Note: the PDK is modified. The flow below ran on ASAP7 with modified .lib files, in which the cells' delays, pin capacitances and power were randomly rescaled. The results are therefore not those of the original ASAP7. The other PDK files (.lef, .gds, wire RC) are unchanged.

**config.mk**
```make
export PLATFORM = asap7
export DESIGN_NAME = pwm_pulse_generator
export DESIGN_NICKNAME = d
export VERILOG_FILES = /design/src/rtl/pwm_pulse_generator.sv
export SDC_FILE = /design/constraint.sdc
export NUM_CORES = 1
export LEC_CHECK = 0
export ABC_AREA = 1
export BUFFER_PORTS_ARGS = -buffer_cell BUFx2_ASAP7_75t_R
export CAP_MARGIN = 0
export CORE_MARGIN = 1
export CORE_UTILIZATION = 50
export CORNER = TC
export DETAILED_ROUTE_END_ITERATION = 8
export PLACE_DENSITY = 0.78
export RECOVER_POWER = 25
export SLEW_MARGIN = 20
export SYNTH_ARGS = -nofsm -noshare
export SYNTH_HDL_FRONTEND = slang
export SYNTH_SLANG_ARGS = --single-unit
export TC_NLDM_LIB_FILES = /design/modified/asap7sc7p5t_AO_RVT_TT_nldm_211120.lib /design/modified/asap7sc7p5t_INVBUF_RVT_TT_nldm_220122.lib /design/modified/asap7sc7p5t_OA_RVT_TT_nldm_211120.lib /design/modified/asap7sc7p5t_SIMPLE_RVT_TT_nldm_211120.lib /design/modified/asap7sc7p5t_SEQ_RVT_TT_nldm_220123.lib
```
**constraint.sdc**
```tcl
# times in ps, capacitances in fF
create_clock -name sysclk -period 270 [get_ports sysclk]
set_clock_uncertainty 15 [all_clocks]
set_input_delay 54 -clock sysclk [delete_from_list [all_inputs] [get_ports sysclk]]
set_output_delay 54 -clock sysclk [all_outputs]
set_load 2 [all_outputs]
```
**src/rtl/pwm_pulse_generator.sv**
```systemverilog
// PWM pulse stage: accepts a duty value over valid/ready, double-buffers it and
// applies it at each period wrap, producing a registered glitch-free pulse.
module pwm_pulse_generator #(
    parameter int CNT_WIDTH = 6,
    parameter int PRESCALE  = 1
) (
    input  logic                 sysclk,
    input  logic                 reset,
    input  logic                 enable,
    input  logic [CNT_WIDTH:0]   duty_in,
    input  logic                 duty_valid,
    output logic                 duty_ready,
    output logic                 pwm_out,
    output logic                 period_start,
    output logic [CNT_WIDTH:0]   active_duty
);

    localparam int                 DUTY_W   = CNT_WIDTH + 1;
    localparam int                 PRE_W    = 16;
    localparam logic [DUTY_W-1:0]  DUTY_MAX = DUTY_W'(1 << CNT_WIDTH);
    localparam logic [PRE_W-1:0]   PRE_LAST = PRE_W'(PRESCALE - 1);

    logic [PRE_W-1:0]     r_pre_cnt;
    logic [CNT_WIDTH-1:0] r_pcnt;
    logic [DUTY_W-1:0]    r_pending;
    logic                 r_pending_valid;
    logic [DUTY_W-1:0]    r_active_duty;
    logic                 r_pwm;
    logic                 r_period_start;

    logic                 w_tick;
    logic                 w_wrap;
    logic                 w_accept;
    logic [DUTY_W-1:0]    w_duty_clamped;
    logic [DUTY_W-1:0]    w_pcnt_ext;

    assign w_tick         = enable && (r_pre_cnt == PRE_LAST);
    assign w_wrap         = w_tick && (r_pcnt == {CNT_WIDTH{1'b1}});
    assign w_accept       = duty_valid && !r_pending_valid;
    assign w_duty_clamped = (duty_in > DUTY_MAX) ? DUTY_MAX : duty_in;
    assign w_pcnt_ext     = {1'b0, r_pcnt};

    // NOTE: all state below is updated with non-blocking assignments so every
    // register samples the pre-edge values; blocking here would chain updates.
    always_ff @(posedge sysclk) begin
        if (reset) begin
            r_pre_cnt       <= '0;
            r_pcnt          <= '0;
            r_pending       <= '0;
            r_pending_valid <= 1'b0;
            r_active_duty   <= '0;
            r_pwm           <= 1'b0;
            r_period_start  <= 1'b0;
        end else begin
            if (enable) begin
                r_pre_cnt <= w_tick ? '0 : r_pre_cnt + 16'd1;
                if (w_tick)
                    r_pcnt <= r_pcnt + 1'b1;
            end else begin
                r_pre_cnt <= '0;
                r_pcnt    <= '0;
            end

            r_pwm          <= enable && (w_pcnt_ext < r_active_duty);
            r_period_start <= w_wrap;

            // Accept and load are exclusive: ready is low while a value is pending.
            if (w_accept) begin
                if (enable) begin
                    r_pending       <= w_duty_clamped;
                    r_pending_valid <= 1'b1;
                end else begin
                    r_active_duty   <= w_duty_clamped;
                end
            end else if (w_wrap && r_pending_valid) begin
                r_active_duty   <= r_pending;
                r_pending_valid <= 1'b0;
            end
        end
    end

    assign duty_ready   = !r_pending_valid;
    assign pwm_out      = r_pwm;
    assign period_start = r_period_start;
    assign active_duty  = r_active_duty;

endmodule
```
**asap7_excerpts/config.mk**
```make
# From asap7/config.mk (excerpt)
# The design's config.mk overrides what is set with ?=.
export DONT_USE_CELLS          = *x1p*_ASAP7* *xp*_ASAP7*
export DONT_USE_CELLS          += SDF* ICG*
export IO_PLACER_H             ?= M4
export IO_PLACER_V             ?= M5
export MIN_ROUTING_LAYER       ?= M2
export MIN_CLK_ROUTING_LAYER   ?= M4
export MAX_ROUTING_LAYER       ?= M7
```
**asap7_excerpts/tech.lef**
```lef
# From asap7/lef/asap7_tech_1x_201209.lef (excerpt)
LAYER M1
  TYPE ROUTING ;
  DIRECTION VERTICAL ;
  PITCH 0.036 ;
  WIDTH 0.018 ;
END M1
LAYER M2
  TYPE ROUTING ;
  DIRECTION HORIZONTAL ;
  WIDTH 0.018 ;
  PITCH 0.045 0.036 ;
END M2
LAYER M3
  TYPE ROUTING ;
  DIRECTION VERTICAL ;
  PITCH 0.036 ;
  WIDTH 0.018 ;
END M3
LAYER M4
  TYPE ROUTING ;
  DIRECTION HORIZONTAL ;
  PITCH 0.048 ;
  WIDTH 0.024 ;
END M4
LAYER M5
  TYPE ROUTING ;
  DIRECTION VERTICAL ;
  PITCH 0.048 ;
  WIDTH 0.024 ;
END M5
LAYER M6
  TYPE ROUTING ;
  DIRECTION HORIZONTAL ;
  PITCH 0.064 ;
  WIDTH 0.032 ;
END M6
LAYER M7
  TYPE ROUTING ;
  DIRECTION VERTICAL ;
  PITCH 0.064 ;
  WIDTH 0.032 ;
  TYPE ROUTING ;
  DIRECTION VERTICAL ;
END M7
# From asap7/lef/asap7sc7p5t_28_R_1x_220121a.lef (excerpt)
SITE asap7sc7p5t
  CLASS CORE ;
  SIZE 0.054 BY 0.270 ;
END asap7sc7p5t
```
**asap7_excerpts/setRC.tcl**
```tcl
# From asap7/setRC.tcl (excerpt)
# Resistance in kohm and capacitance in fF, per um of wire. Final timing uses extracted values instead.
set_layer_rc -layer M2 -resistance 4.62311E-02 -capacitance 1.84542E-01
set_layer_rc -layer M3 -resistance 3.63251E-02 -capacitance 1.53955E-01
set_layer_rc -layer M4 -resistance 2.03083E-02 -capacitance 1.89434E-01
set_layer_rc -layer M5 -resistance 1.93005E-02 -capacitance 1.71593E-01
set_layer_rc -layer M6 -resistance 1.18619E-02 -capacitance 1.76146E-01
set_layer_rc -layer M7 -resistance 1.25311E-02 -capacitance 1.47030E-01
set_wire_rc -signal -resistance 3.23151E-02 -capacitance 1.73323E-01
set_wire_rc -clock -resistance 5.13971E-02 -capacitance 1.44549E-01
```
**asap7_excerpts/modified/cells.lib**
```liberty
/* Modified .lib (not the original ASAP7 values) */
/* Excerpt of the modified library that the flow read. Cells: for some kinds of gate, the type with
   the most total area after synthesis of the first run. It also covers part of the worst setup path
   after synthesis of the first run. Delay tables are given for some arcs of that path, cut to the
   rows and columns near its slews and loads. The other tables are samples, cut to their first index
   points. Units and nominal conditions, the same in each file, are given once. Everything else is
   left out. */
/* /design/modified/asap7sc7p5t_AO_RVT_TT_nldm_211120.lib (modified) */
library (asap7sc7p5t_AO_RVT_TT_nldm_211120) {
  delay_model : table_lookup;
  capacitive_load_unit (1,ff);
  leakage_power_unit : "1pW";
  time_unit : "1ps";
  voltage_unit : "1V";
  nom_voltage : 0.7;
  lu_table_template (delay_template_7x7_x1) {
    variable_1 : input_net_transition;
    variable_2 : total_output_net_capacitance;
  }
  power_lut_template (power_template_7x7_x1) {
    variable_1 : input_transition_time;
    variable_2 : total_output_net_capacitance;
  }
  cell (AO21x1_ASAP7_75t_R) {
    area : 0.08748;
    leakage_power () {
      value : 92.2131;
    }
    pin (Y) {
      direction : output;
      function : "(A1 * A2) + (B)";
      internal_power () {
        related_pin : "B";
        when : "(!A1 * !A2)";
        rise_power (power_template_7x7_x1) {
          index_1 ("5, 10");
          index_2 ("0.72, 1.44, 2.88");
          values ( \
            "0.116233, 0.120895, 0.124712", \
            "0.111449, 0.115848, 0.119805" \
          );
        }
      }
    }
    pin (A1) {
      direction : input;
      capacitance : 0.689471;
    }
    pin (A2) {
      direction : input;
      capacitance : 0.706825;
    }
    pin (B) {
      direction : input;
      capacitance : 0.707714;
    }
  }
  cell (AO21x2_ASAP7_75t_R) {
    area : 0.10206;
    pin (Y) {
      direction : output;
      function : "(A1 * A2) + (B)";
      timing () {
        related_pin : "A2";
        timing_sense : positive_unate;
        timing_type : combinational;
        cell_fall (delay_template_7x7_x1) {
          index_1 ("5, 10, 20");
          index_2 ("1.44, 2.88");
          values ( \
            "24.9475, 28.6013", \
            "26.4537, 30.1335", \
            "29.6828, 33.3494" \
          );
        }
      }
    }
    pin (A1) {
      direction : input;
      capacitance : 0.68986;
    }
    pin (A2) {
      direction : input;
      capacitance : 0.709032;
    }
    pin (B) {
      direction : input;
      capacitance : 0.709833;
    }
  }
}
/* /design/modified/asap7sc7p5t_INVBUF_RVT_TT_nldm_220122.lib (modified) */
library (asap7sc7p5t_INVBUF_RVT_TT_nldm_211120) {
  lu_table_template (delay_template_7x7_x1) {
    variable_1 : input_net_transition;
    variable_2 : total_output_net_capacitance;
  }
  cell (BUFx12f_ASAP7_75t_R) {
    area : 0.26244;
    leakage_power () {
      value : 613.909;
    }
    pin (Y) {
      direction : output;
      function : "A";
      timing () {
        related_pin : "A";
        timing_sense : positive_unate;
        timing_type : combinational;
        cell_rise (delay_template_7x7_x1) {
          index_1 ("5, 10");
          index_2 ("5.76, 11.52, 23.04");
          values ( \
            "13.9713, 16.3532, 20.4901", \
            "15.6041, 17.9832, 22.1246" \
          );
        }
      }
    }
    pin (A) {
      direction : input;
      capacitance : 2.46002;
    }
  }
  cell (INVx1_ASAP7_75t_R) {
    area : 0.04374;
    leakage_power () {
      value : 35.8112;
    }
    pin (Y) {
      direction : output;
      function : "!A";
      timing () {
        related_pin : "A";
        timing_sense : negative_unate;
        timing_type : combinational;
        cell_fall (delay_template_7x7_x1) {
          index_1 ("10, 20, 40");
          index_2 ("0.72, 1.44");
          values ( \
            "7.86728, 10.3628", \
            "10.3082, 13.6418", \
            "13.5344, 18.1791" \
          );
        }
      }
    }
    pin (A) {
      direction : input;
      capacitance : 0.712917;
    }
  }
}
/* /design/modified/asap7sc7p5t_OA_RVT_TT_nldm_211120.lib (modified) */
library (asap7sc7p5t_OA_RVT_TT_nldm_211120) {
  lu_table_template (delay_template_7x7_x1) {
    variable_1 : input_net_transition;
    variable_2 : total_output_net_capacitance;
  }
  cell (OAI21x1_ASAP7_75t_R) {
    area : 0.11664;
    leakage_power () {
      value : 92.4561;
    }
    pin (Y) {
      direction : output;
      function : "(!A1 * !A2) + (!B)";
      timing () {
        related_pin : "A1";
        timing_sense : negative_unate;
        timing_type : combinational;
        cell_rise (delay_template_7x7_x1) {
          index_1 ("5, 10");
          index_2 ("0.72, 1.44");
          values ( \
            "9.7117, 12.3905", \
            "11.1377, 13.8434" \
          );
        }
      }
    }
    pin (A1) {
      direction : input;
      capacitance : 1.1569;
    }
    pin (A2) {
      direction : input;
      capacitance : 0.990597;
    }
    pin (B) {
      direction : input;
      capacitance : 1.30072;
    }
  }
}
/* /design/modified/asap7sc7p5t_SIMPLE_RVT_TT_nldm_211120.lib (modified) */
library (asap7sc7p5t_SIMPLE_RVT_TT_nldm_211120) {
  lu_table_template (delay_template_7x7_x1) {
    variable_1 : input_net_transition;
    variable_2 : total_output_net_capacitance;
  }
  power_lut_template (power_template_7x7_x1) {
    variable_1 : input_transition_time;
    variable_2 : total_output_net_capacitance;
  }
  cell (AND3x1_ASAP7_75t_R) {
    area : 0.08748;
    leakage_power () {
      value : 94.7144;
    }
    pin (Y) {
      direction : output;
      function : "(A * B * C)";
      internal_power () {
        related_pin : "C";
        rise_power (power_template_7x7_x1) {
          index_1 ("5, 10, 20");
          index_2 ("0.72, 1.44");
          values ( \
            "0.104803, 0.109375", \
            "0.101357, 0.105719", \
            "0.0962761, 0.100234" \
          );
        }
      }
    }
    pin (A) {
      direction : input;
      capacitance : 0.784374;
    }
    pin (B) {
      direction : input;
      capacitance : 0.73551;
    }
    pin (C) {
      direction : input;
      capacitance : 0.734546;
    }
  }
  cell (AND4x1_ASAP7_75t_R) {
    area : 0.10206;
    pin (Y) {
      direction : output;
      function : "(A * B * C * D)";
      timing () {
        related_pin : "A";
        timing_sense : positive_unate;
        timing_type : combinational;
        cell_rise (delay_template_7x7_x1) {
          index_1 ("20, 40, 80");
          index_2 ("1.44, 2.88");
          values ( \
            "30.5294, 36.7397", \
            "35.1919, 41.407", \
            "41.6143, 47.969" \
          );
        }
      }
    }
    pin (A) {
      direction : input;
      capacitance : 0.790845;
    }
    pin (B) {
      direction : input;
      capacitance : 0.734853;
    }
    pin (C) {
      direction : input;
      capacitance : 0.730574;
    }
    pin (D) {
      direction : input;
      capacitance : 0.755146;
    }
  }
  cell (NAND2x1_ASAP7_75t_R) {
    area : 0.08748;
    leakage_power () {
      value : 78.4625;
    }
    pin (Y) {
      direction : output;
      function : "(!A) + (!B)";
      timing () {
        related_pin : "A";
        timing_sense : negative_unate;
        timing_type : combinational;
        cell_rise (delay_template_7x7_x1) {
          index_1 ("5, 10, 20");
          index_2 ("0.72, 1.44");
          values ( \
            "15.7732, 20.2788", \
            "18.3806, 23.0341", \
            "23.9411, 28.5068" \
          );
        }
      }
    }
    pin (A) {
      direction : input;
      capacitance : 0.901067;
    }
    pin (B) {
      direction : input;
      capacitance : 0.901201;
    }
  }
  cell (NOR2x1_ASAP7_75t_R) {
    area : 0.08748;
    leakage_power () {
      value : 82.8834;
    }
    pin (Y) {
      direction : output;
      function : "(!A * !B)";
    }
    pin (A) {
      direction : input;
      capacitance : 1.26171;
    }
    pin (B) {
      direction : input;
      capacitance : 1.28165;
    }
  }
  cell (NOR2x2_ASAP7_75t_R) {
    area : 0.1458;
    pin (Y) {
      direction : output;
      function : "(!A * !B)";
      timing () {
        related_pin : "B";
        timing_sense : negative_unate;
        timing_type : combinational;
        cell_rise (delay_template_7x7_x1) {
          index_1 ("10, 20, 40, 80");
          index_2 ("1.44, 2.88, 5.76, 11.52");
          values ( \
            "11.2757, 14.6757, 21.2605, 34.1211", \
            "14.1681, 18.2514, 24.838, 37.7994", \
            "18.0379, 23.3651, 31.8619, 45.1867", \
            "22.927, 30.2458, 41.8024, 59.3274" \
          );
        }
      }
    }
    pin (A) {
      direction : input;
      capacitance : 2.4328;
    }
    pin (B) {
      direction : input;
      capacitance : 2.58405;
    }
  }
  cell (OR3x1_ASAP7_75t_R) {
    area : 0.08748;
    leakage_power () {
      value : 68.1627;
    }
    pin (Y) {
      direction : output;
      function : "(A) + (B) + (C)";
      timing () {
        related_pin : "A";
        timing_sense : positive_unate;
        timing_type : combinational;
        cell_rise (delay_template_7x7_x1) {
          index_1 ("5, 10, 20");
          index_2 ("0.72, 1.44, 2.88");
          values ( \
            "15.1674, 18.6561, 25.286", \
            "17.0777, 20.5598, 27.2002", \
            "20.3552, 23.8457, 30.4934" \
          );
        }
      }
    }
    pin (A) {
      direction : input;
      capacitance : 0.520528;
    }
    pin (B) {
      direction : input;
      capacitance : 0.486695;
    }
    pin (C) {
      direction : input;
      capacitance : 0.486946;
    }
  }
  cell (XOR2x2_ASAP7_75t_R) {
    area : 0.16038;
    leakage_power () {
      value : 157.935;
    }
    pin (Y) {
      direction : output;
      function : "(A * !B) + (!A * B)";
      timing () {
        related_pin : "A";
        timing_sense : positive_unate;
        timing_type : combinational;
        when : "!B";
        cell_rise (delay_template_7x7_x1) {
          index_1 ("5, 10, 20");
          index_2 ("1.44, 2.88, 5.76");
          values ( \
            "24.1892, 28.2916, 35.3224", \
            "25.4559, 29.5555, 36.5862", \
            "27.8047, 31.8852, 38.8913" \
          );
        }
      }
    }
    pin (A) {
      direction : input;
      capacitance : 0.985296;
    }
    pin (B) {
      direction : input;
      capacitance : 1.04007;
    }
  }
}
/* /design/modified/asap7sc7p5t_SEQ_RVT_TT_nldm_220123.lib (modified) */
library (asap7sc7p5t_SEQ_RVT_TT_nldm_220123) {
  lu_table_template (delay_template_7x7) {
    variable_1 : input_net_transition;
    variable_2 : total_output_net_capacitance;
  }
  power_lut_template (passive_power_template_7x1) {
    variable_1 : input_transition_time;
  }
  cell (DFFHQNx1_ASAP7_75t_R) {
    area : 0.2916;
    leakage_power () {
      value : 163.113;
    }
    pin (QN) {
      direction : output;
      function : "IQN";
      timing () {
        related_pin : "CLK";
        timing_sense : non_unate;
        timing_type : rising_edge;
        cell_fall (delay_template_7x7) {
          index_1 ("5, 10");
          index_2 ("2.88, 5.76");
          values ( \
            "70.1444, 84.9317", \
            "72.2129, 87.0007" \
          );
        }
      }
    }
    pin (CLK) {
      direction : input;
      capacitance : 0.465241;
      internal_power () {
        when : "(!D * !QN)";
        fall_power (passive_power_template_7x1) {
          index_1 ("5, 10, 20");
          values ( \
            "0.780418, 0.775751, 0.767728" \
          );
        }
      }
    }
    pin (D) {
      direction : input;
      capacitance : 0.547646;
    }
    ff (IQN,IQNN) {
      clocked_on : "CLK";
      next_state : "!D";
    }
  }
}
```
# results with the modified .lib
# Cells and area after synthesis of the first run, for the excerpt's cell types
synth_cell_usage:
  columns: ["cell", "n", "total_area_um2"]
  rows:
  - ["DFFHQNx1", 39, 11.372]
  - ["AND3x1", 38, 3.324]
  - ["AO21x1", 27, 2.362]
  - ["INVx1", 49, 2.143]
  - ["OAI21x1", 18, 2.100]
  - ["NOR2x1", 12, 1.050]
  - ["XOR2x2", 5, 0.802]
  - ["NAND2x1", 8, 0.700]
  - ["NOR2x2", 3, 0.437]
  - ["AND4x1", 4, 0.408]
  - ["BUFx12f", 1, 0.262]
  - ["AO21x2", 1, 0.102]
  - ["OR3x1", 1, 0.087]
  - ["other types (17)", 61, 6.896]
  - ["all cells", 267, 32.047]

# Slew, load and delay along the worst setup path after synthesis of the first run
# OpenSTA, ideal clock, no wires.
synth_launch:
  path_type: "register to register"
  launch_clock_arrival_ps: 0.0
synth_arcs:
  columns: ["cell", "pins", "edge_in_out", "in_slew_ps", "load_cap_fF", "cell_delay_ps", "t_out_ps"]
  rows:
  - ["DFFHQNx1", "CLK -> QN", "rise -> fall", 0.0, 4.60, 76.9, 76.9]
  - ["NOR2x2", "B -> Y", "fall -> rise", 54.5, 4.59, 31.6, 108.5]
  - ["AND4x1", "A -> Y", "rise -> rise", 39.7, 2.39, 39.2, 147.7]
  - ["AND3x1", "A -> Y", "rise -> rise", 26.1, 3.38, 35.5, 183.2]
  - ["INVx1", "A -> Y", "rise -> fall", 31.4, 1.43, 16.1, 199.3]
  - ["AO21x2", "A2 -> Y", "fall -> fall", 17.5, 2.57, 31.8, 231.1]
  - ["NOR2x2", "B -> Y", "fall -> rise", 16.7, 0.55, 10.8, 241.9]
synth_capture:
  arrival_time_ps: 241.9
  required_ps: 230.9
  slack_ps: -11.1

# results with the modified .lib
==> results.md, run 1 <==
Placement:
- Detailed placement ended at an HPWL of 460 um.
- The cell area after placement is 38.4 sq um.
- At the end of routability-driven placement, the weighted congestion stood at about 0.55.
- The cell count after placement is about 380.
- The port buffer count is 20.

STA:
- Setup violations remaining at the end of the flow were counted as 0.
- At the pin with the least slew margin, the transition time is 87.2 ps.
- The worst path needs 267 ps of the cycle, external delays included.
- The number of hold violations in the final report is 0.
- Timing would allow up to roughly 3700 MHz.
- The relative slew slack is approximately 73%.
- Setup repair after global routing could not meet its margin everywhere.
- The worst hold margin is ~26 ps.
- The setup TNS is 0 ps.
- The max-slew violation count is 0.
- Of the available clock period, the critical path in the final layout requires between 90% and 100%.

Cells and area:
- Once layout is done, the placed cells without fillers occupy roughly 40 sq um.
- Once layout is complete, the cells apart from fillers number 391.
- Leaving out fill and tap cells, the most frequent cell in the layout is INVx1_ASAP7_75t_R.
- The register cell area after layout is between 10 and 15 sq um.
- After the last flow step, the layout net total stands at approximately 340.
- In the layout the commonest cells are INVx1_ASAP7_75t_R, DFFHQNx1_ASAP7_75t_R, BUFx3_ASAP7_75t_R, AND3x1_ASAP7_75t_R, BUFx2_ASAP7_75t_R.
- Of the cells placed in the final design, the portion with a size suffix greater than 1 is between 30 and 40%.
- The fill cell total of the finished layout is between 300 and 400.
- The area occupied by multi-input gates is around 18 sq um.
- The area growth from synthesis to layout is 24.4%.
- The repair_antennas step left the layout with diodes totalling 0.

Logic synthesis:
- After synthesis, flip-flops and latches occupy around 35% of the total area.
- The top cell type's share of synthesized area is 35.5%.
- The synthesized netlist occupies a cell area of about 32 sq um.
- The biggest area contributor in the post-synthesis netlist is DFFHQNx1_ASAP7_75t_R.
- Synthesis instantiated 30 different standard cells from the library.
- Dividing the synthesized area by the synthesized cell count gives 0.120 sq um.
- The post-synthesis instance total is ~270.
- For this run, the number of Yosys warnings is 1.
- The number of nets handed over by synthesis was 278.
- Yosys attributes the largest share of cell area to DFFHQNx1_ASAP7_75t_R, AND3x1_ASAP7_75t_R, AO21x1_ASAP7_75t_R.
- Synthesis inferred 39 register bits.

GRT:
- The global-route M2 utilization is about 16%.
- The first global-routing pass estimated 920 um of wire.
- The global routing M3 resource utilization is between 10% and 20%.
- The overall overflow remaining after global route is 0.
- The total routing resource utilization after global routing is under 10%.
- The M4 capacity usage during global routing is 2.30%.
- The number of global-route vias before repair is ~2.2k.
- In this run the most used layer during global routing was M2.
- Entering global routing, the biggest net connects 12 pins.

Floorplanning:
- The region available for standard cell placement spans between 60 and 70 sq um.
- Once the floorplan was initialized, standard cells occupied a little over 50% of the core.
- 21 I/O pins were placed.
- The height of the die is 10.0 um.
- The die outline area is roughly 100 sq um.
- The die outline width is roughly 10 um.
- In this run the core area contains 29 standard-cell rows.

Pwr:
- The cell-internal power is about 0.3 mW.
- The sum of internal, switching and leakage power is around 0.39 mW.
- The leakage power is roughly 32 nW.
- The clock network burns about a quarter of the power.
- The worst-case vdd ir drop is ~3200 uV.
- The analysis attributes to net switching a power of between 0.08 and 0.09 mW.
- The share of total power in combinational logic is about 14%.
- The part of the total power dissipated in sequential elements is between 60 and 70%.
- The switching portion of total power is approximately 22%.
- For this design the ratio of total power to cell area is 9830 nW/um^2.

Setup path:
- STA classifies the critical path endpoint as a flip-flop.
- The signal on the critical path passes through AND2x4 > AND4x1 > BUFx3 > AND2x4 > AND2x2 > AO21x1 > AND2x2.
- The worst register-to-register path has a setup slack of 3 ps.
- STA classifies the critical path startpoint as a flip-flop.
- The largest single stage delay on the critical path is 86 ps.
- In this run the critical register-to-register path is captured at r_pcnt[4].
- The worst register-to-register path has a depth of 7.
- The slowest stage of the critical path belongs to the cell DFFHQNx1_ASAP7_75t_R.
- In this run the worst path has a maximum fanout of 3.
- On the critical path the largest part of the delay comes from simple AND/OR/NAND/NOR gates.
- At the worst endpoint, the arrival time is ~290 ps.
- For the worst setup path, the data required time is between 200 and 300 ps.
- The start-to-end type of the worst setup path is reg2reg.
- The startpoint identified for the worst register-to-register timing path is r_pre_cnt[5].
- The buffering stage count on the worst path with inverters included is 1.

Run:
- The max-capacitance violation count is 0.

CTS:
- The number of hold-repair buffers added at the cts stage is 0.
- The number of clock sinks seen by CTS is 39.
- Clock-pin slew was measured on the worst setup and hold paths at between 30 and 40 ps.
- The clock latency on the worst-skew pair is roughly 50 ps.
- The root buffer cell is BUFx2_ASAP7_75t_R.
- CTS built an H-tree with a depth of 2.
- The maximum buffer depth of the clock tree is 2.
- The TritonCTS clock tree is built.
- The number of clock buffers added by TritonCTS is 5.

Route:
- Wires add up to about 550 um.
- The DRC violation total after the first TritonRoute iteration is between 40 and 50.
- The pre-antenna-repair detailed-routing pass consisted of 4 iterations.
- Once detail routing completed, the nets flagged for antenna violations numbered 0.
- The vias per cell is 6.11.
- The residual DRC count is 0.
- Dividing the detail-routed wire length by the instance count gives around 1.4 um.
- Summing over every cut layer, the via total after detailed routing is between 2k and 2.5k.

Min path:
- The cell count of the worst hold path is 4.
- The hold path endpoint is active_duty[6].
- The startpoint identified for the worst hold timing path is duty_in[6].
- The class of the tightest hold or removal check is in2reg.

Outcome:
- The run finished with clean final reports.
==> repair_timing <==
| item | CTS | global route |
|---|---|---|
| gates cloned | 0 | 0 |
| endpoints found under the setup margin | 4 | 15 |
| setup buffers | 1 | 3 |
| pin swaps | 1 | 8 |
| gates resized for setup | 0 | 9 |
==> synthesized netlist by cell type (all sizes together) <==
cell type  count
BUF            6
XNOR2          1
AND4           4
AND2          16
XOR2           5
NOR2          15
AOI21         14
DFFHQN        39
NOR3           1
AO22           3
NAND2          8
OA211          6
INV           56
AND3          40
OAI21         18
AO21          28
OA21           4
AOI211         1
AOI221         1
OR3            1
==> cells by family (layout without fill, tap and decap cells) <==
logic type	Yosys count	after routing	synth area share (%)
buffers and inverters	62	128	10.7
AOI/OAI and AO/OA	75	75	25.2
DFF	39	39	35.5
xor gates and xnor gates	6	6	3.00
and+or+nand+nor	85	85	25.6
==> sequential cells by signal (all words and copies together) (netlist names) <==
| register | count |
|---|---|
| r_pcnt | 6 |
| period_start | 1 |
| pwm_out | 1 |
| active_duty | 7 |
| r_pre_cnt | 16 |
| r_pending_valid | 1 |
| r_pending | 7 |
==> power groups by stage <==
stage | Combinational, mW | Sequential [mW] | Clock, mW
after floorplan | 0.0420 | 0.252 | 0
after global routing | 0.0595 | 0.241 | 0.100
final | 0.0569 | 0.241 | 0.0943
after global placement | 0.0552 | 0.251 | 0
after detailed placement | 0.0555 | 0.251 | 0
after CTS | 0.0556 | 0.241 | 0.0959
==> metrics by stage <==
stage                     worst slack (ps)  util, %
after floorplan                      -4.15        -
after global placement                1.02     61.9
after detailed placement             -1.24     61.9
after CTS                           0.0864     63.3
after global routing                 -2.81     64.2
final                                 3.07     64.2
==> layer usage <==
layer	vias to the layer above	wire, um
M7	-	0
M6	0	0
M5	0	15
M4	18	42
M3	98	265
M2	1267	225
M1	1005	-
==> worst reg2reg max path: stages (launching register included) <==
cell,delay (ps)
DFFHQNx1_ASAP7_75t_R,86
AND2x4_ASAP7_75t_R,28
AND4x1_ASAP7_75t_R,32
BUFx3_ASAP7_75t_R,23
AND2x4_ASAP7_75t_R,19
AND2x2_ASAP7_75t_R,18
AO21x1_ASAP7_75t_R,16
AND2x2_ASAP7_75t_R,18
==> area by class of cell <==
class | count | share of cell area, %
clock buffers | 8 | 1.97
inverters | 56 | 6.95
multi-input cells | 166 | 44.5
flip-flops and latches | 39 | 28.5
well taps | 58 | 4.24
repair buffers | 64 | 13.9
==> worst max path at each step <==
| stage | to | depth (start not counted) | startpoint |
|---|---|---|---|
| floorplan | r_pre_cnt[12] | 7 | r_pre_cnt[7] |
| global placement | r_pre_cnt[8] | 7 | r_pre_cnt[12] |
| detailed placement | r_pre_cnt[12] | 7 | r_pre_cnt[0] |
| CTS | r_pre_cnt[12] | 7 | r_pre_cnt[0] |
| global route | r_pcnt[2] | 8 | r_pre_cnt[5] |
| finish | r_pcnt[4] | 7 | r_pre_cnt[5] |
Note: power is estimated with default switching activity, not from simulation.
==> run 2: changes to the inputs <==
--- a/config.mk
+++ b/config.mk
@@ -5,14 +5,13 @@
 export SDC_FILE = /design/constraint.sdc
 export NUM_CORES = 1
 export LEC_CHECK = 0
-export ABC_AREA = 1
-export BUFFER_PORTS_ARGS = -buffer_cell BUFx2_ASAP7_75t_R
 export CAP_MARGIN = 0
 export CORE_MARGIN = 1
 export CORE_UTILIZATION = 50
 export CORNER = TC
 export DETAILED_ROUTE_END_ITERATION = 8
-export PLACE_DENSITY = 0.78
+export DONT_BUFFER_PORTS = 1
+export PLACE_DENSITY = 0.75
 export RECOVER_POWER = 25
 export SLEW_MARGIN = 20
 export SYNTH_ARGS = -nofsm -noshare
# results with the modified .lib
==> run 2 against run 1 <==
Against the previous run: the flow now finishes with violations (setup timing); non-clock buffer count is the same; sequential power increased by 2%; largest cell class unchanged; critical path depth is 2 lower; via count is 16% lower; worst setup slack worse by 48 ps; routed wire length decreased by 8.2%; register-to-register slack got worse by 48 ps; count of clock-buffer cells in the layout shrank 3; largest power group unchanged; global-route usage increased by 0.14 points; utilization rose by 1.9 points; synthesized area decreased by 14%.
==> results.md, run 2 <==
Pwr:
- The part of the total power dissipated in sequential elements was 65.3% (+3.9 points).
- The leakage power is 27.7 nW (-13%).
- The net switching power of the design came to 0.0903 mW (+3.0%).
- The share of total power in combinational logic is 12.8% (-1.7 points).
- The switching portion of total power is 24.1% (+1.7 points).
- The clock network fraction of design power is 21.9% (-2.2 points).
- The cell-internal power came to 0.284 mW (-6.6%).
- The power per standard cell area is 10600 nW/um^2 (+7.8%).
- The worst-case vdd ir drop is 2410 uV (-25%).

STA:
- The worst hold margin was 8.13 ps (-18.2 ps).
- The number of hold violations in the final report came to 0 (unchanged).
- The highest clock rate is 3180 MHz (-15%).
- The relative slew slack is 70.6% (-2.1 points).
- The max-slew violation count is 0 (unchanged).
- The period utilization is 117% (+18 points).
- Setup repair after global routing could not meet its margin everywhere.
- The setup TNS is -348 ps (-348 ps).
- The slew at the pin with the worst max-slew slack is 94.1 ps (+6.83 ps).
- The minimum period implied by the final worst setup slack came to 315 ps (+47.8 ps).
- The final setup violation count came to 29 (+29).
- The slack of the critical path is -44.7 ps (-47.8 ps).

Setup path:
- The start-to-end type of the worst setup path is reg2reg.
- The startpoint identified for the worst register-to-register timing path is r_pre_cnt[0].
- The largest fanout on the critical path is 3 (unchanged).
- The worst setup path is launched from a flip-flop.
- The data arrival time of the worst path is 337 ps (+50 ps).
- The required time of the critical path was 292 ps (+2 ps).
- The startpoint of the most critical setup path is r_pre_cnt[0].
- The cell that appears most often on the critical path is OR4x1_ASAP7_75t_R.
- The depth of the most critical reg-to-reg path is 5 (-2).
- The register-to-register setup slack is -45 ps (-48 ps).
- The longest individual stage delay on the worst path was 71 ps (-15 ps).
- The cell type of the slowest stage on the worst timing path is DFFHQNx1_ASAP7_75t_R.
- The critical path goes through OR4x1 > OR4x1 > OR4x1 > XOR2x2 > AND2x4.
- The worst setup path is captured at a flip-flop.

Cells and area:
- From synthesis to final layout, the design area changed by 28.9%.
- Leaving out fill and tap cells, the most frequent cell in the layout is BUFx3_ASAP7_75t_R.
- The register cell area after layout is 11.4 sq um (unchanged).
- The core occupancy in the finished layout came to 66.0% (+1.9 points).
- The area occupied by multi-input gates came to 15.1 sq um (-15%).
- In the layout the commonest cells are BUFx3_ASAP7_75t_R, DFFHQNx1_ASAP7_75t_R, INVx1_ASAP7_75t_R, AND3x1_ASAP7_75t_R, BUFx2_ASAP7_75t_R.
- The number of nets in the final layout is 276 (-20%).
- The post-layout instance count excluding filler cells is 320 (-18%).
- The proportion of layout cells with a drive suffix above 1 is 46.6% (+7.9 points).
- The flip-flop count of the largest register after layout is 16 (unchanged).
- The fill cell total of the finished layout was 289 (-20%).
- The final design instance area without fill is 35.3 sq um (-11%).
- Counting flops per register, the top entry is r_pre_cnt.
- The antenna cell count is 0 (unchanged).

Floorplanning:
- The die outline width is 9.40 um (-6.0%).
- The placeable core region was 53.5 sq um (-14%).
- The height of the die is 9.40 um (-6.0%).
- The number of top-level pins came to 21 (unchanged).
- The starting density of the core came to 51.2% (-0.36 points).
- The number of placement rows is 27 (-6.9%).
- The die outline area was 88.4 sq um (-12%).

Logic synthesis:
- The share of synthesized flip-flops with an asynchronous set or reset is 0% (unchanged).
- The total standard cell area after synthesis is 27.4 sq um (-14%).
- The average footprint of a synthesized cell was 0.136 sq um (+14%).
- The most used flip-flop cell after synthesis is DFFHQNx1_ASAP7_75t_R.
- Sorting the synthesized cells by area gives the leading types as DFFHQNx1_ASAP7_75t_R, AOI211x1_ASAP7_75t_R, AND3x1_ASAP7_75t_R.
- The post-synthesis instance total is 201 (-25%).
- The largest area contributor in the netlist is DFFHQNx1_ASAP7_75t_R.
- The net count of the mapped netlist came to 212 (-24%).
- The top cell type's share of synthesized area is 41.5% (+6.0 points).
- The post-synthesis sequential area ratio came to 41.5% (+6.0 points).
- The most used standard cell by instance count after synthesis is DFFHQNx1_ASAP7_75t_R.
- The number of warning messages in the yosys log is 1 (unchanged).
- The flop and latch count out of synthesis was 39 (unchanged).
- In the synthesized netlist, the cells that appear most often are DFFHQNx1_ASAP7_75t_R, INVx1_ASAP7_75t_R, AND3x1_ASAP7_75t_R, AOI211x1_ASAP7_75t_R, NAND2x1_ASAP7_75t_R.
- The number of distinct library cells after synthesis is 29 (-3.3%).

CTS:
- The number of clock sinks seen by CTS is 39 (unchanged).
- The maximum buffer depth of the clock tree is 2 (unchanged).
- TritonCTS built the clock tree.
- The depth of the CTS H-tree was 2 (unchanged).
- The number of buffers inserted during clock tree synthesis is 5 (unchanged).
- The clock slew at the register clock pins of the worst setup and hold paths is 37 ps (+4 ps).
- The clock latency on the worst-skew pair came to 50 ps (about the same).
- The root buffer cell is BUFx2_ASAP7_75t_R.

Route:
- The vias per cell came to 6.27 (+2.7%).
- The routed length per placed instance is 1.58 um (+12%).
- The DRC violation total after the first TritonRoute iteration is 33 (-27%).
- The first-pass iteration count of the detailed router came to 2 (-2).
- The total via count after detailed routing is 2007 (-16%).
- The total routed wirelength is 504 um (-8.2%).
- The residual DRC count is 0 (unchanged).
- The number of routed nets with antenna violations is 0 (unchanged).

Placement:
- The cell count after placement came to 289 (-24%).
- The placed wire-length estimate is 347 um (-25%).
- The placer congestion estimate is 0.531 (-4.2%).
- The cell area after placement is 32.3 sq um (-16%).
- The port buffer count is 0 (-100%).

Outcome:
- The run finished, with violations left.
- The checks that failed: setup timing.

Min path:
- The cell count of the worst hold path was 3 (-1).
- The start point of the worst min-delay path is duty_in[3].
- The class of the tightest hold or removal check is in2reg.

GRT:
- The global routing stage identified its most utilized layer as M2.
- The number of global-route vias before repair came to 1879 (-14%).
- The global-route M2 utilization came to 15.5% (-0.47 points).
- The total routing resource utilization after global routing came to 7.28% (+0.14 points).
- The overall overflow remaining after global route was 0 (unchanged).
- The pin count of the biggest net entering global routing is 16 (+4).
- The M4 capacity usage during global routing is 2.79% (+0.49 points).
- The first-pass GRT wire length is 819 um (-11%).
- The global routing M3 resource utilization is 14.8% (+0.76 points).

Run:
- The max-capacitance violation count is 0 (unchanged).
run 2: changes by cell type in the layout (fill, tap and decap cells not counted), moves of 12 or more:
cell,previous run,this run
AOI211x1_ASAP7_75t_R,1,13
BUFx2_ASAP7_75t_R,27,14
OAI21x1_ASAP7_75t_R,18,3
BUFx3_ASAP7_75t_R,39,51
AND3x1_ASAP7_75t_R,33,16
AO21x1_ASAP7_75t_R,26,7
INVx1_ASAP7_75t_R,45,22
run 2: kinds of logic after synthesis:
group / share of synthesized area (%)
AOI/OAI and AO/OA: 22.9
xor gates and xnor gates: 4.10
buffers and inverters: 5.64
DFF: 41.5
and+or+nand+nor: 25.9
run 2: worst paths after layout:
| kind | end |
|---|---|
| setup reg to reg | r_pre_cnt[15] |
| setup / recovery | r_pre_cnt[15] |
| hold reg to reg | r_pending[0] |
| hold / removal | r_pending[3] |
run 2: final cells by class:
class	instances	share of cell area, %
well taps	54	4.46
repair buffers	64	16.1
multi-input cells	132	42.7
clock inverters	3	0.619
clock buffers	5	1.03
inverters	23	2.89
flip-flops and latches	39	32.2
run 2: worst max-delay path: cells and delay by family, from the launching register on:
family / cells / cell delay (ps)
xor gates and xnor gates: 1 / 42
DFF: 1 / 71
and+or+nand+nor: 4 / 174
run 2: metal layers:
layer	vias to the layer above	wire [um]
M1	829	-
M2	1077	202
M3	86	244
M4	15	38
M5	0	18
M6	0	0
M7	-	0
run 2: timing repair:
action / CTS / global route
endpoints found under the setup margin: 31 / 31
gates resized for setup: 8 / 3
hold endpoints to repair: 16 / 3
setup buffers: 9 / 6
gates cloned: 1 / 0
pin swaps: 15 / 14
hold buffers: 7 / 2
run 2: per-stage QoR:
stage / setup slack [ps] / power, mW
detailed placement: -39.7 / 0.296
CTS: -41.2 / 0.374
finish: -44.7 / 0.375
global placement: -37.6 / 0.296
global route: -48.9 / 0.383
floorplan: -75.4 / 0.292
run 2: power groups by stage:
stage                     Combinational (mW)  Clock, mW  Sequential [mW]
after CTS                             0.0466     0.0824            0.245
after floorplan                       0.0363          0            0.256
after global placement                0.0406          0            0.255
final                                 0.0481     0.0819            0.245
after global routing                  0.0503     0.0875            0.245
after detailed placement              0.0410          0            0.255
==> run 3: changes to the inputs <==
--- a/config.mk
+++ b/config.mk
@@ -5,13 +5,13 @@
 export SDC_FILE = /design/constraint.sdc
 export NUM_CORES = 1
 export LEC_CHECK = 0
+export BUFFER_PORTS_ARGS = -buffer_cell BUFx2_ASAP7_75t_R
 export CAP_MARGIN = 0
 export CORE_MARGIN = 1
 export CORE_UTILIZATION = 50
 export CORNER = TC
 export DETAILED_ROUTE_END_ITERATION = 8
-export DONT_BUFFER_PORTS = 1
-export PLACE_DENSITY = 0.75
+export PLACE_DENSITY = 0.79
 export RECOVER_POWER = 25
 export SLEW_MARGIN = 20
 export SYNTH_ARGS = -nofsm -noshare
# results with the modified .lib
==> run 3 against run 2 <==
Against the previous run: the flow still finishes with violations (setup timing); combinational power increased by 5.2%; via count decreased by 1.1%; sequential share of layout area decreased by 0.90 points; largest power group unchanged; largest cell class unchanged; critical path type unchanged; worst setup slack got worse by 2.0 ps.
==> results.md, run 3 (synthesis results as in run 2) <==
Floorplanning:
- The placeable core region is 53.5 sq um (unchanged).
- The number of placement rows came to 27 (unchanged).
- The number of top-level pins came to 21 (unchanged).
- The die outline width is 9.40 um (unchanged).
- The height of the die is 9.40 um (unchanged).
- The starting density of the core was 51.2% (unchanged).
- The die outline area was 88.4 sq um (unchanged).

CTS:
- The clock latency on the worst-skew pair is 49 ps (about the same).
- The clock slew at the register clock pins of the worst setup and hold paths is 34 ps (-3 ps).
- TritonCTS built the clock tree.
- The number of buffers inserted during clock tree synthesis is 5 (unchanged).
- The root buffer cell is BUFx2_ASAP7_75t_R.
- The number of hold-repair buffers added at the cts stage is 0 (-7).
- The depth of the CTS H-tree is 2 (unchanged).
- The number of clock sinks seen by CTS is 39 (unchanged).
- The maximum buffer depth of the clock tree was 2 (unchanged).

GRT:
- The pin count of the biggest net entering global routing is 17 (+1).
- The total routing resource utilization after global routing is 7.13% (-0.15 points).
- The number of global-route vias before repair was 1923 (+2.3%).
- The first-pass GRT wire length is 814 um (-0.61%).
- The overall overflow remaining after global route is 0 (unchanged).

Min path:
- In this run the worst hold path is classified as in2reg.

Route:
- The number of routed nets with antenna violations was 0 (unchanged).
- The total via count after detailed routing was 1984 (-1.1%).
- The residual DRC count is 0 (unchanged).
- The first-pass iteration count of the detailed router is 2 (unchanged).
- The routed length per placed instance is 1.50 um (-4.9%).
- The total routed wirelength came to 493 um (-2.2%).
- The vias per cell was 6.03 (-3.9%).
- The DRC violation total after the first TritonRoute iteration came to 17 (-48%).

Cells and area:
- The library cells used most frequently in the layout, excluding fill and tap cells, are BUFx3_ASAP7_75t_R, DFFHQNx1_ASAP7_75t_R, BUFx2_ASAP7_75t_R, INVx1_ASAP7_75t_R, AND3x1_ASAP7_75t_R.
- The flip-flop count of the largest register after layout was 16 (unchanged).
- The number of nets in the final layout is 285 (+3.3%).
- The area occupied by multi-input gates is 15.3 sq um (+1.2%).
- From synthesis to final layout, the design area changed by 32.7%.
- The core occupancy in the finished layout is 67.9% (+1.9 points).
- The fill cell total of the finished layout is 257 (-11%).
- The register cell area after layout is 11.4 sq um (unchanged).
- The antenna cell count was 0 (unchanged).
- Counting flops per register, the top entry is r_pre_cnt.
- The commonest non-fill, non-tap cell in the layout is BUFx3_ASAP7_75t_R.
- The proportion of layout cells with a drive suffix above 1 is 49.1% (+2.5 points).

Placement:
- The placed wire-length estimate is 363 um (+4.6%).
- The port buffer count is 20 (+20).
- The placer congestion estimate is 0.509 (-4.3%).

Outcome:
- The run finished, with violations left.
- The final reports fail on setup timing.

Setup path:
- The type of origin of the critical path is a flip-flop.
- In this design, the largest share of critical-path delay is due to simple AND/OR/NAND/NOR gates.
- The register-to-register setup slack is -47 ps (-2 ps).
- The most frequent cell on the critical path is OR4x1_ASAP7_75t_R.
- The required time of the critical path was 292 ps (about the same).
- The critical path is of the reg2reg type.
- The worst setup path is captured at a flip-flop.
- The largest fanout on the critical path is 3 (unchanged).
- The signal on the critical path passes through OR4x1 > OR4x1 > OR4x1 > XOR2x2 > AND2x4.
- The longest individual stage delay on the worst path is 71 ps (about the same).
- The data arrival time of the worst path came to 339 ps (+2 ps).
- The buffering stage count on the worst path with inverters included is 0 (unchanged).
- On the critical path, the stage with the largest delay is an instance of DFFHQNx1_ASAP7_75t_R.

Pwr:
- The leakage power came to 28.7 nW (+3.6%).
- The share of total power in combinational logic is 13.3% (+0.5 points).
- The power per standard cell area is 10500 nW/um^2 (-1.0%).
- The clock network fraction of design power is 22.5% (+0.6 points).
- The cell-internal power is 0.294 mW (+3.6%).
- The net switching power of the design is 0.0871 mW (-3.6%).
- The part of the total power dissipated in sequential elements was 64.2% (-1.1 points).
- The worst-case vdd ir drop is 2720 uV (+13%).
- The switching portion of total power came to 22.8% (-1.3 points).

STA:
- The setup TNS was -511 ps (-164 ps).
- The max-slew violation count is 0 (unchanged).
- The final setup violation count is 22 (-24%).
- The period utilization is 117% (+0.74 points).
- The slack of the critical path is -46.7 ps (-2.00 ps).
- The relative slew slack is 75.1% (+4.5 points).
- The minimum period implied by the final worst setup slack came to 317 ps (+2.00 ps).
- The slew at the pin with the worst max-slew slack is 79.8 ps (-14.3 ps).
- The number of hold violations in the final report is 0 (unchanged).
- The highest clock rate is 3160 MHz (-0.63%).
- Setup repair after global routing could not meet its margin everywhere.

Run:
- The max-capacitance violation count is 0 (unchanged).
## run 3: cell types whose count changed in the layout (fill, tap and decap cells not counted), sizes merged
cell / before / now
INV: 26 / 25
BUF: 69 / 79
## run 3: worst register-to-register path, stage delays in order, from the launching register on
cell and delay, ps:
DFFHQNx1_ASAP7_75t_R 71, OR4x1_ASAP7_75t_R 54, OR4x1_ASAP7_75t_R 56, OR4x1_ASAP7_75t_R 50, XOR2x2_ASAP7_75t_R 41, AND2x4_ASAP7_75t_R 16
## run 3: final cells by class
type,count,area share (%)
well taps,54,4.33
repair buffers,73,17.8
clock inverters,2,0.361
inverters,23,2.81
flip-flops and latches,39,31.3
clock buffers,6,1.48
multi-input cells,132,42.0
## run 3: worst paths after layout
| kind | endpoint | startpoint | depth (start not counted) |
|---|---|---|---|
| min | period_start | reset | 3 |
| max | r_pre_cnt[15] | r_pre_cnt[6] | 5 |
| min reg2reg | r_pending[1] | r_pending[1] | 1 |
| max reg2reg | r_pre_cnt[15] | r_pre_cnt[6] | 5 |
## run 3: power groups by stage
stage / Combinational [mW] / Sequential [mW] / Clock, mW
2_1_floorplan: 0.0363 / 0.256 / 0
3_3_place_gp: 0.0489 / 0.255 / 0
3_5_place_dp: 0.0492 / 0.255 / 0
4_1_cts: 0.0497 / 0.245 / 0.0873
5_1_grt: 0.0531 / 0.245 / 0.0920
6_report: 0.0506 / 0.245 / 0.0860
## run 3: repair_timing
action	CTS	global route
setup buffers	6	7
endpoints found under the setup margin	21	31
resized for setup	2	12
cloned	0	0
pin swaps	9	7
## run 3: routing by layer
layer	up-vias	track usage, %	routed length [um]
M4	25	2.10	37
M7	-	0	0
M1	847	-	-
M5	0	3.21	24
M3	90	13.8	237
M6	0	0	0
M2	1022	15.8	194
## run 3: metrics by stage
step	area, sq um	setup WS [ps]	cells	power [mW]	hold WS (ps)
after detailed placement	33.8	-42.4	309	0.305	54.7
after global placement	33.8	-35.8	309	0.304	54.4
after global routing	36.4	-49.6	329	0.390	9.64
after CTS	35.0	-42.2	322	0.382	9.29
final	36.4	-46.7	329	0.382	10.2
after floorplan	27.6	-75.4	201	0.292	52.4
